==> src/rtl/muldiv_unit.sv <==
// Iterative multiply/divide unit: one shift-add or restoring shift-subtract step
// per cycle over magnitudes, followed by a sign fix-up pass and a result-register cycle.
module muldiv_unit #(
   parameter int WIDTH = 32
) (
   input  logic             clk,
   input  logic             reset,
   input  logic             start,
   input  logic [1:0]       op,
   input  logic [WIDTH-1:0] A,
   input  logic [WIDTH-1:0] B,
   output logic             busy,
   output logic             done,
   output logic [WIDTH-1:0] hi,
   output logic [WIDTH-1:0] lo,
   output logic             z,
   output logic             n,
   output logic             dz
);

   localparam int CW = $clog2(WIDTH + 1);
   localparam logic [CW-1:0] LAST = CW'(WIDTH);

   typedef enum logic [1:0] {IDLE, RUN, FIN} state_t;

   state_t           state, state_nx;
   logic [CW-1:0]    cnt;
   logic             is_div;
   logic             sign_a, sign_b;
   logic [WIDTH:0]   mag_a, mag_b;
   logic [WIDTH:0]   rem;
   logic [WIDTH-1:0] quo;

   logic load, step, fixup, finish;

   // ---------------- control ----------------
   always_ff @(posedge clk or posedge reset) begin
      if (reset) state <= IDLE;
      else       state <= state_nx;
   end

   always_comb begin
      state_nx = state;
      busy     = 1'b0;
      load     = 1'b0;
      step     = 1'b0;
      fixup    = 1'b0;
      finish   = 1'b0;
      unique case (state)
         IDLE: if (start) begin
            load     = 1'b1;
            state_nx = RUN;
         end
         RUN: begin
            busy = 1'b1;
            // The final count slot applies sign correction instead of iterating.
            if (cnt == LAST) begin
               fixup    = 1'b1;
               state_nx = FIN;
            end else begin
               step = 1'b1;
            end
         end
         FIN: begin
            busy     = 1'b1;
            finish   = 1'b1;
            state_nx = IDLE;
         end
         default: state_nx = IDLE;
      endcase
   end

   // ---------------- operand magnitudes ----------------
   logic [WIDTH:0] a_ext, b_ext, a_abs, b_abs;

   always_comb begin
      a_ext = {op[0] & A[WIDTH-1], A};
      b_ext = {op[0] & B[WIDTH-1], B};
      a_abs = a_ext[WIDTH] ? -a_ext : a_ext;
      b_abs = b_ext[WIDTH] ? -b_ext : b_ext;
   end

   // ---------------- iteration and fix-up arithmetic ----------------
   logic [WIDTH:0]     mul_sum, div_sh, div_diff;
   logic               div_ge, neg_q;
   logic [2*WIDTH-1:0] prod, prod_fix;
   logic [WIDTH-1:0]   quo_fix, rem_fix, fix_hi, fix_lo;

   always_comb begin
      mul_sum  = rem + (quo[0] ? mag_a : '0);
      div_sh   = {rem[WIDTH-1:0], quo[WIDTH-1]};
      div_ge   = (div_sh >= mag_b);
      div_diff = div_sh - mag_b;

      neg_q    = sign_a ^ sign_b;
      prod     = {rem[WIDTH-1:0], quo};
      prod_fix = neg_q ? -prod : prod;
      quo_fix  = neg_q ? -quo : quo;
      rem_fix  = sign_a ? -rem[WIDTH-1:0] : rem[WIDTH-1:0];

      if (is_div) begin
         // With a zero divisor every trial subtract succeeds, so the remainder
         // already rebuilds the dividend; only the quotient is forced.
         fix_hi = rem_fix;
         fix_lo = (mag_b == '0) ? '1 : quo_fix;
      end else begin
         fix_hi = prod_fix[2*WIDTH-1:WIDTH];
         fix_lo = prod_fix[WIDTH-1:0];
      end
   end

   // ---------------- datapath ----------------
   // NOTE: every register here, including operand storage, is reset so that an
   // aborted operation leaves nothing behind; state updates use <= throughout.
   always_ff @(posedge clk or posedge reset) begin
      if (reset) begin
         cnt    <= '0;
         is_div <= 1'b0;
         sign_a <= 1'b0;
         sign_b <= 1'b0;
         mag_a  <= '0;
         mag_b  <= '0;
         rem    <= '0;
         quo    <= '0;
      end else if (load) begin
         cnt    <= '0;
         is_div <= op[1];
         sign_a <= a_ext[WIDTH];
         sign_b <= b_ext[WIDTH];
         mag_a  <= a_abs;
         mag_b  <= b_abs;
         rem    <= '0;
         // Multiply shifts the multiplier out of quo; divide shifts the dividend out.
         quo    <= op[1] ? a_abs[WIDTH-1:0] : b_abs[WIDTH-1:0];
      end else if (step) begin
         cnt <= cnt + 1'b1;
         if (is_div) begin
            rem <= div_ge ? div_diff : div_sh;
            quo <= {quo[WIDTH-2:0], div_ge};
         end else begin
            rem <= mul_sum >> 1;
            quo <= {mul_sum[0], quo[WIDTH-1:1]};
         end
      end else if (fixup) begin
         rem <= {1'b0, fix_hi};
         quo <= fix_lo;
      end
   end

   // ---------------- result registers ----------------
   always_ff @(posedge clk or posedge reset) begin
      if (reset) begin
         done <= 1'b0;
         hi   <= '0;
         lo   <= '0;
         z    <= 1'b0;
         n    <= 1'b0;
         dz   <= 1'b0;
      end else begin
         done <= finish;
         if (finish) begin
            hi <= rem[WIDTH-1:0];
            lo <= quo;
            z  <= is_div ? (quo == '0) : ({rem[WIDTH-1:0], quo} == '0);
            n  <= is_div ? quo[WIDTH-1] : rem[WIDTH-1];
            dz <= is_div & (mag_b == '0);
         end
      end
   end

endmodule

==> config.mk <==
export PLATFORM = ihp-sg13g2
export DESIGN_NAME = muldiv_unit
export DESIGN_NICKNAME = d
export VERILOG_FILES = /design/src/rtl/muldiv_unit.sv
export SDC_FILE = /design/constraint.sdc
export NUM_CORES = 1
export LEC_CHECK = 0
export BUFFER_PORTS_ARGS = -buffer_cell sg13g2_buf_1
export CAP_MARGIN = 20
export CORE_ASPECT_RATIO = 0.6
export CORE_MARGIN = 17
export CORE_UTILIZATION = 30
export DETAILED_ROUTE_END_ITERATION = 7
export HOLD_SLACK_MARGIN = 0.06
export PLACE_DENSITY_LB_ADDON = 0.05
export SLEW_MARGIN = 30
export SYNTH_ARGS = -nofsm -noshare
export SYNTH_HDL_FRONTEND = slang
export SYNTH_SLANG_ARGS = --single-unit
==> constraint.sdc <==
create_clock -name clk -period 5 [get_ports clk]
set_input_delay 1 -clock clk [delete_from_list [all_inputs] [get_ports clk]]
set_output_delay 1 -clock clk [all_outputs]
set_load 0.02 [all_outputs]
==> results of run 1 <==
## worst max-delay path, cell delays in order (launching register included)
cell and delay (ns):
dfrbpq_1 0.29, nand2b_2 0.17, a221oi_1 0.09, a221oi_1 0.26, a221oi_1 0.30, a21o_1 0.19
a221oi_1 0.25, a221oi_1 0.18, or4_1 0.27, o21ai_1 0.58, buf_1 0.33, buf_1 0.17
nand2_1 0.08, xnor2_1 0.08, a21oi_1 0.08, o21ai_1 0.11
## state kept, by name (all words and copies together), names as in the netlist
| register | cells |
|---|---|
| rem | 33 |
| z | 1 |
| dz | 1 |
| done | 1 |
| mag_a | 32 |
| sign_b | 1 |
| is_div | 1 |
| mag_b | 32 |
| quo | 32 |
| state | 2 |
| lo | 32 |
| n | 1 |
| hi | 32 |
| sign_a | 1 |
| cnt | 6 |
## layout by cell type, fill, tap and decap left out
cell type,count
nor3_2,4
nor3_1,65
nand3_1,79
and4_1,9
nand2b_1,84
inv_2,1
or4_1,12
a21o_1,35
or3_1,15
inv_1,85
or2_1,31
nor4_1,28
nand2_2,1
o21ai_1,288
nor4_2,8
a221oi_1,39
buf_1,370
and2_1,39
nor2b_1,47
nand2_1,245
nand2b_2,2
buf_16,33
and3_1,8
a22oi_1,65
xnor2_1,134
xor2_1,54
mux2_1,117
dfrbpq_1,208
nand4_1,27
a21oi_1,183
nand3b_1,7
nor2_1,175
## power breakdown
part / switching [mW] / internal (mW) / total, mW
Combinational: 3.45 / 2.28 / 5.73
Sequential: 0.698 / 3.33 / 4.03
Clock: 0.586 / 0.961 / 1.55
Total: 4.73 / 6.57 / 11.3
## stage by stage
step           setup WS (ns)   util  power, mW
4_1_cts                 1.36  0.319       11.3
3_3_place_gp            1.17  0.305       9.74
2_1_floorplan          0.268      -       8.22
6_report                1.42  0.319       11.3
3_5_place_dp            1.19  0.305       9.74
5_1_grt                 1.00  0.319       12.1
## logic make-up (layout without fill, tap and decap cells)
group / count (synthesis) / after routing / synth area share
xor+xnor: 188 / 188 / 0.0858
simple gates: 886 / 886 / 0.243
compound gates: 610 / 610 / 0.188
buf+inv: 406 / 489 / 0.0956
mux: 117 / 117 / 0.0667
flops: 208 / 208 / 0.320
## final timing paths
check | from | end | slack, ns | cells after the start
worst min-delay path | mag_a[18] | mag_a[18] | 0.29 | 2
worst max register to register | quo[31] | rem[2] | 1.42 | 15
max in group asynchronous | reset | hi[13] | 2.78 | 6
min in group asynchronous | reset | cnt[0] | 1.38 | 3
worst max-delay path | quo[31] | rem[2] | 1.42 | 15
worst min register to register | mag_a[18] | mag_a[18] | 0.29 | 2
## area by class of cell
cell class              instances  area [µm²]
multi-input cells            1801       18600
fillers                      7130       71400
flip-flops and latches        208       10200
inverters                      86         470
repair buffers                370        2690
clock buffers                  33        1500
## metal layers
layer,track usage,vias up,wire length (µm)
Metal5,0,-,0
Metal4,0,0,1340
Metal3,0.188,253,52700
Metal2,0.198,7930,44900
Metal1,-,8486,-
==> impl_metrics.json, run 1 <==
{
  "status": "finished clean",
  "clkLatencyLatePin_ns": 0.27,
  "synthTopCellsByCount": "o21ai_1, buf_1, nand2_1, dfrbpq_1, a21oi_1",
  "synthCells": 2415,
  "holdCritPathClass": "register to register",
  "drc": 0,
  "synth.top_cell.area_share": 0.320,
  "drive_above_1_share": 0.0196,
  "fin_crit_ns": 3.58,
  "routed_wl_um": 98900,
  "fin_tns_setup_ns": 0,
  "clockBufferDepth": 3,
  "ir_drop_mv": 7.09,
  "synthToLayoutAreaGrowth_pct": 5.06,
  "cts_resized": 0,
  "drt_pass1_iterations": 4,
  "synth-seq-area-share": 0.320,
  "die_x_um": 454,
  "vias": 16669,
  "whs_ns": 0.286,
  "globalRouteTotalUtil": 0.0965,
  "dp_hpwl_um": 81500,
  "ant_nets": 0,
  "ctsHoldBuffers": 0,
  "drtIter0Drc": 921,
  "syn_nets": 2484,
  "drv_fanout": 0,
  "cp.arrival_ns": 3.70,
  "yosysMostFrequentCell": "o21ai_1",
  "maxSlewHeadroom": 0.714,
  "max_cap_viol_count": 0,
  "power.density_nw_per_um2": 338,
  "worstSetupPathType": "register to register",
  "cts_tree": "built",
  "grt_antenna_before_repair": 0,
  "fmax_ghz": 0.279,
  "worst_pin_slew_ns": 0.716,
  "p_leak_nw": 4570,
  "finalSetupViolCount": 0,
  "cts-htree-levels": 2,
  "yosys-top-cells-area": "dfrbpq_1, o21ai_1, mux2_1",
  "dpl_cell_area_um2": 31900,
  "clkTransAtPathRegs_ns": 0.03,
  "gp_congestion": 0.470,
  "critPathCaptureType": "register",
  "slew_violations": 0,
  "via_per_inst": 6.67,
  "n_tap_cell": 0,
  "io_pins": 138,
  "ys_ff_latch": 208,
  "start_util": 0.304,
  "design_area_um2": 33400,
  "cts.sinks": 208,
  "critical_path.max_fanout": 8,
  "layout.nets": 2567,
  "synth_area_um2": 31800,
  "die_y_um": 286,
  "hold_violations": 0,
  "port_buffers": 137,
  "startpoint_type": "register",
  "grt_pass1_vias": 17372,
  "num_rows": 66,
  "rsz0062_at_grt": "no",
  "synth_largest_area_cell": "dfrbpq_1",
  "place_inst": 2465,
  "grt_overflow": 0,
  "cts_buffers": 31,
  "dieArea_um2": 130000,
  "worst_clock_skew_ns": 0.00942,
  "syn_area_per_cell_um2": 13.2,
  "routedWlPerCell_um": 39.6,
  "core_um2": 105000,
  "grt_pass1_wl_um": 141000,
  "synth_top_flop_cell": "dfrbpq_1",
  "diodes": 0,
  "fin_crit_sh": 0.716,
  "root_buffer": "buf_16",
  "cts_setup_buffers": 0,
  "netlist-cell-type-count": 34,
  "fin_cells": 2498,
  "grt_max_degree": 9,
  "crit_required_ns": 5.12,
  "yosysWarnings": 1
}
(Power assumes the default switching activity.)
==> run 2: changes to the inputs <==
==> constraint.sdc (replaced) <==
create_clock -name clk -period 3.2 [get_ports clk]
set_input_delay 0.64 -clock clk [delete_from_list [all_inputs] [get_ports clk]]
set_output_delay 0.64 -clock clk [all_outputs]
set_load 0.02 [all_outputs]
==> run 2 against run 1 <==
Power is 58% higher. Register-to-register slack worse by 1.1 ns. Count of clock-buffer cells in the layout is the same. Worst setup slack worse by 1.1 ns. Worst hold slack better by 0.0079 ns. Critical path depth up 1. Final cell count grew 3.4%. Combinational power is 63% higher. Utilization rose by 0.73 points. Global-route usage increased by 0.11 points. Non-clock buffer count increased by 85. Via count increased by 3.4%.
==> impl_metrics.json, run 2 (same netlist as run 1, synthesis figures left out) <==
{
  "globalRouteTotalUtil": 0.0975,
  "grt_pass1_vias": 17834,
  "critical_path.max_fanout": 8,
  "n_tap_cell": 0,
  "layout_commonest_cell": "buf_1",
  "regMostFlops": "rem",
  "cts_buffers": 31,
  "grt_overflow": 0,
  "drt_pass1_iterations": 5,
  "worst_pin_slew_ns": 0.557,
  "cts-htree-levels": 2,
  "routed_wl_um": 101000,
  "gp_congestion": 0.480,
  "power.total_mw": 17.9,
  "dp_hpwl_um": 83200,
  "via_per_inst": 6.67,
  "p_leak_nw": 4530,
  "synthToLayoutAreaGrowth_pct": 7.48,
  "port_buffers": 137,
  "cts_tree": "built",
  "hp-start": "rem[32]",
  "worst_clock_skew_ns": 0.0107,
  "die_y_um": 286,
  "slew_violations": 0,
  "fin_crit_ns": 2.87,
  "vias": 17240,
  "die_x_um": 454,
  "worstSetupPathType": "register to register",
  "finalSetupViolCount": 0,
  "status": "finished clean",
  "fin_tns_setup_ns": 0,
  "maxSlewHeadroom": 0.778,
  "pre_cts_ws_ns": 0.106,
  "num_rows": 66,
  "root_buffer": "buf_16",
  "holdCritPathClass": "register to register",
  "fmax_ghz": 0.348,
  "core_um2": 105000,
  "power.density_nw_per_um2": 524,
  "final_cell_mix": "buf_1, o21ai_1, nand2_1",
  "dieArea_um2": 130000,
  "fin_crit_sh": 0.897,
  "clockBufferDepth": 3,
  "grt_antenna_before_repair": 0,
  "ir_drop_mv": 11.9,
  "drc": 0,
  "reg2reg_from": "quo[31]",
  "critPathLaunch": "quo[31]",
  "ant_nets": 0,
  "largest_register_ffs": 33,
  "ctsHoldBuffers": 0,
  "rsz0062_at_grt": "no",
  "layout.nets": 2652,
  "cts.sinks": 208,
  "start_util": 0.304,
  "clkTransAtPathRegs_ns": 0.03,
  "clkLatencyLatePin_ns": 0.27,
  "hold_violations": 0,
  "critPathCaptureType": "register",
  "drive_above_1_share": 0.0294,
  "startpoint_type": "register",
  "drv_fanout": 0,
  "grt_max_degree": 9,
  "max_cap_viol_count": 0,
  "crit_required_ns": 3.35,
  "cts_resized": 0,
  "grt_pass1_wl_um": 143000,
  "cts_setup_buffers": 0,
  "io_pins": 138,
  "diodes": 0,
  "drtIter0Drc": 887,
  "setup_ws_ns": 0.330,
  "cp.arrival_ns": 3.02,
  "routedWlPerCell_um": 38.9
}
run 2: critical path, stage by stage, from the launching register on:
cell and delay [ns]:
dfrbpq_1 0.24, nand2b_2 0.18, a221oi_1 0.19, a221oi_1 0.17, a221oi_1 0.35, buf_2 0.21
a21oi_1 0.11, or4_1 0.23, a21oi_1 0.11, or4_1 0.16, o21ai_1 0.11, buf_8 0.12
buf_4 0.10, and4_1 0.09, nor3_1 0.15, nand4_1 0.15, nand3_1 0.08
run 2: layout make-up:
cell class | instances | area [µm²]
fill | 7121 | 70600
multi-input combinational | 1801 | 18600
sequential | 208 | 10200
timing repair buffer | 455 | 3450
clock buffer | 33 | 1500
inverter | 86 | 472
run 2: metal layers:
| layer | vias up | global-route usage | routed length, µm |
|---|---|---|---|
| Metal5 | - | 0 | 0 |
| Metal4 | 0 | 0 | 1800 |
| Metal3 | 304 | 0.192 | 54000 |
| Metal2 | 8265 | 0.198 | 44700 |
| Metal1 | 8671 | - | - |
run 2: where the power goes:
part           internal [mW]  switching (mW)
clock                   1.50           0.908
sequential              5.20           0.988
combinational           3.75            5.57
total                   10.5            7.46
run 2: worst paths after layout:
path                            to  slack, ns  cells after the start
max                        rem[26]       0.33                     16
min                        rem[32]       0.29                      2
max reg2reg                rem[26]       0.33                     16
min reg2reg                rem[32]       0.29                      2
max in group asynchronous    lo[3]       1.74                      5
min in group asynchronous  rem[25]       0.70                      2
run 2: metrics by stage:
| stage | util | hold slack (ns) | cells | instance area, µm² |
|---|---|---|---|---|
| floorplan | - | 0.272 | 2415 | 31800 |
| global placement | 0.312 | 0.295 | 2550 | 32700 |
| detailed placement | 0.312 | 0.289 | 2550 | 32700 |
| CTS | 0.326 | 0.296 | 2583 | 34200 |
| global route | 0.326 | 0.310 | 2583 | 34200 |
| finish | 0.326 | 0.294 | 2583 | 34200 |
==> run 3: changes to the inputs <==
--- a/config.mk
+++ b/config.mk
@@ -12,7 +12,7 @@
 export CORE_UTILIZATION = 30
 export DETAILED_ROUTE_END_ITERATION = 7
 export HOLD_SLACK_MARGIN = 0.06
-export PLACE_DENSITY_LB_ADDON = 0.05
+export PLACE_DENSITY = 0.54
 export SLEW_MARGIN = 30
 export SYNTH_ARGS = -nofsm -noshare
 export SYNTH_HDL_FRONTEND = slang
==> run 3 against run 2 <==
Clock skew grew 0.0020 ns. Clock power shrank 2%. Worst hold slack gained 0.012 ns. Utilization shrank 0.23 points. Non-clock buffer count shrank 28.
==> impl_metrics.json, run 3 (same netlist as run 1, synthesis figures left out) <==
{
  "grt_max_degree": 9,
  "cts.sinks": 208,
  "p_leak_nw": 4560,
  "via_per_inst": 6.88,
  "io_pins": 138,
  "clkLatencyLatePin_ns": 0.27,
  "globalRouteTotalUtil": 0.0885,
  "core_um2": 105000,
  "final_cell_mix": "buf_1, o21ai_1, nand2_1",
  "reg2reg_depth": 16,
  "clkTransAtPathRegs_ns": 0.03,
  "power.density_nw_per_um2": 523,
  "whs_path_depth": 2,
  "die_y_um": 286,
  "drc": 0,
  "dpl_cell_area_um2": 32400,
  "dp_hpwl_um": 75600,
  "worst_clock_skew_ns": 0.0127,
  "synthToLayoutAreaGrowth_pct": 6.72,
  "worst_pin_slew_ns": 0.519,
  "routedWlPerCell_um": 35.9,
  "holdCritPathClass": "register to register",
  "critPathCaptureType": "register",
  "slew_violations": 0,
  "ant_nets": 0,
  "grt_pass1_vias": 17423,
  "finalSetupViolCount": 0,
  "cts_buffers": 31,
  "startpoint_type": "primary input",
  "start_util": 0.304,
  "port_buffers": 137,
  "num_rows": 66,
  "gp_congestion": 0.515,
  "n_tap_cell": 0,
  "hold_violations": 0,
  "cp.arrival_ns": 3.09,
  "root_buffer": "buf_16",
  "crit_required_ns": 3.33,
  "regMostFlops": "rem",
  "reg2reg_from": "quo[0]",
  "whs_ns": 0.306,
  "hold_end": "n",
  "diodes": 0,
  "fin_crit_ns": 2.96,
  "drive_above_1_share": 0.0286,
  "max_cap_viol_count": 0,
  "ir_drop_mv": 16.3,
  "ff2ff_setup_slack_ns": 0.28,
  "vias": 17571,
  "rr_endpoint": "rem[29]",
  "dieArea_um2": 130000,
  "layout_commonest_cell": "buf_1",
  "worstSetupPathType": "primary input to register",
  "maxSlewHeadroom": 0.793,
  "layout.nets": 2624,
  "largest_register_ffs": 33,
  "design_area_um2": 34000,
  "grt_overflow": 0,
  "fmax_ghz": 0.338,
  "clockBufferDepth": 3,
  "drv_fanout": 0,
  "status": "finished clean",
  "cts-htree-levels": 2,
  "routed_wl_um": 91700,
  "cts_tree": "built",
  "die_x_um": 454,
  "drt_pass1_iterations": 5,
  "grt_antenna_before_repair": 0,
  "grt_pass1_wl_um": 133000,
  "hp-start": "n",
  "critical_path.max_fanout": 4,
  "fin_crit_sh": 0.925,
  "drtIter0Drc": 1122
}
[run 3: cell count changes in the layout (fill, tap and decap cells not counted), sizes merged]
cell and change:
buf -28
[run 3: timing repair]
item	CTS	global route
resized for setup	0	1
setup buffers	0	1
hold buffers	0	0
setup endpoints to repair	0	2
[run 3: how the worst max path moves through the flow]
stage | cells past startpoint | slack, ns | from | end
final | 16 | 0.24 | B[1] | quo[29]
after global routing | 16 | -0.002 | B[1] | quo[29]
after CTS | 16 | 0.26 | B[1] | quo[29]
after detailed placement | 16 | -0.05 | B[1] | quo[29]
after global placement | 16 | -0.07 | B[1] | quo[29]
after floorplan | 18 | 0.39 | B[0] | quo[29]
[run 3: critical path: stages]
cell and delay, ns:
buf_1 0.15, or4_1 0.26, nor4_2 0.13, buf_1 0.16, and4_2 0.26, nand4_1 0.12, buf_1 0.13, nor3_2 0.14
nand3_1 0.15, nor3_2 0.13, nand3_1 0.17, o21ai_1 0.15, xor2_1 0.16, o21ai_1 0.10, a221oi_1 0.16, a221oi_1 0.06
[run 3: final cells by class]
type                       instances  area [µm²]
timing repair buffer             427        3210
inverter                          86         472
multi-input combinational       1801       18600
sequential                       208       10200
clock buffer                      33        1500
fill                            7028       70800
[run 3: report_power, final]
group	internal, mW	switching, mW
combinational	3.69	5.47
sequential	5.21	1.02
clock	1.50	0.859
total	10.4	7.34
[run 3: stage by stage]
| step | std cells | util | setup WS (ns) | setup TNS (ns) | power (mW) |
|---|---|---|---|---|---|
| floorplan | 2415 | - | 0.386 | 0 | 12.8 |
| global placement | 2521 | 0.310 | -0.0725 | -0.112 | 15.0 |
| detailed placement | 2521 | 0.310 | -0.0543 | -0.0948 | 15.2 |
| CTS | 2554 | 0.324 | 0.260 | 0 | 17.6 |
| global route | 2555 | 0.324 | -0.00163 | -0.00163 | 18.8 |
| finish | 2555 | 0.324 | 0.240 | 0 | 17.7 |
[run 3: metal layers]
layer,routed length (µm),GRT usage
Metal2,40900,0.186
Metal4,3120,0.00124
Metal5,290,0.000619
Metal3,47400,0.167
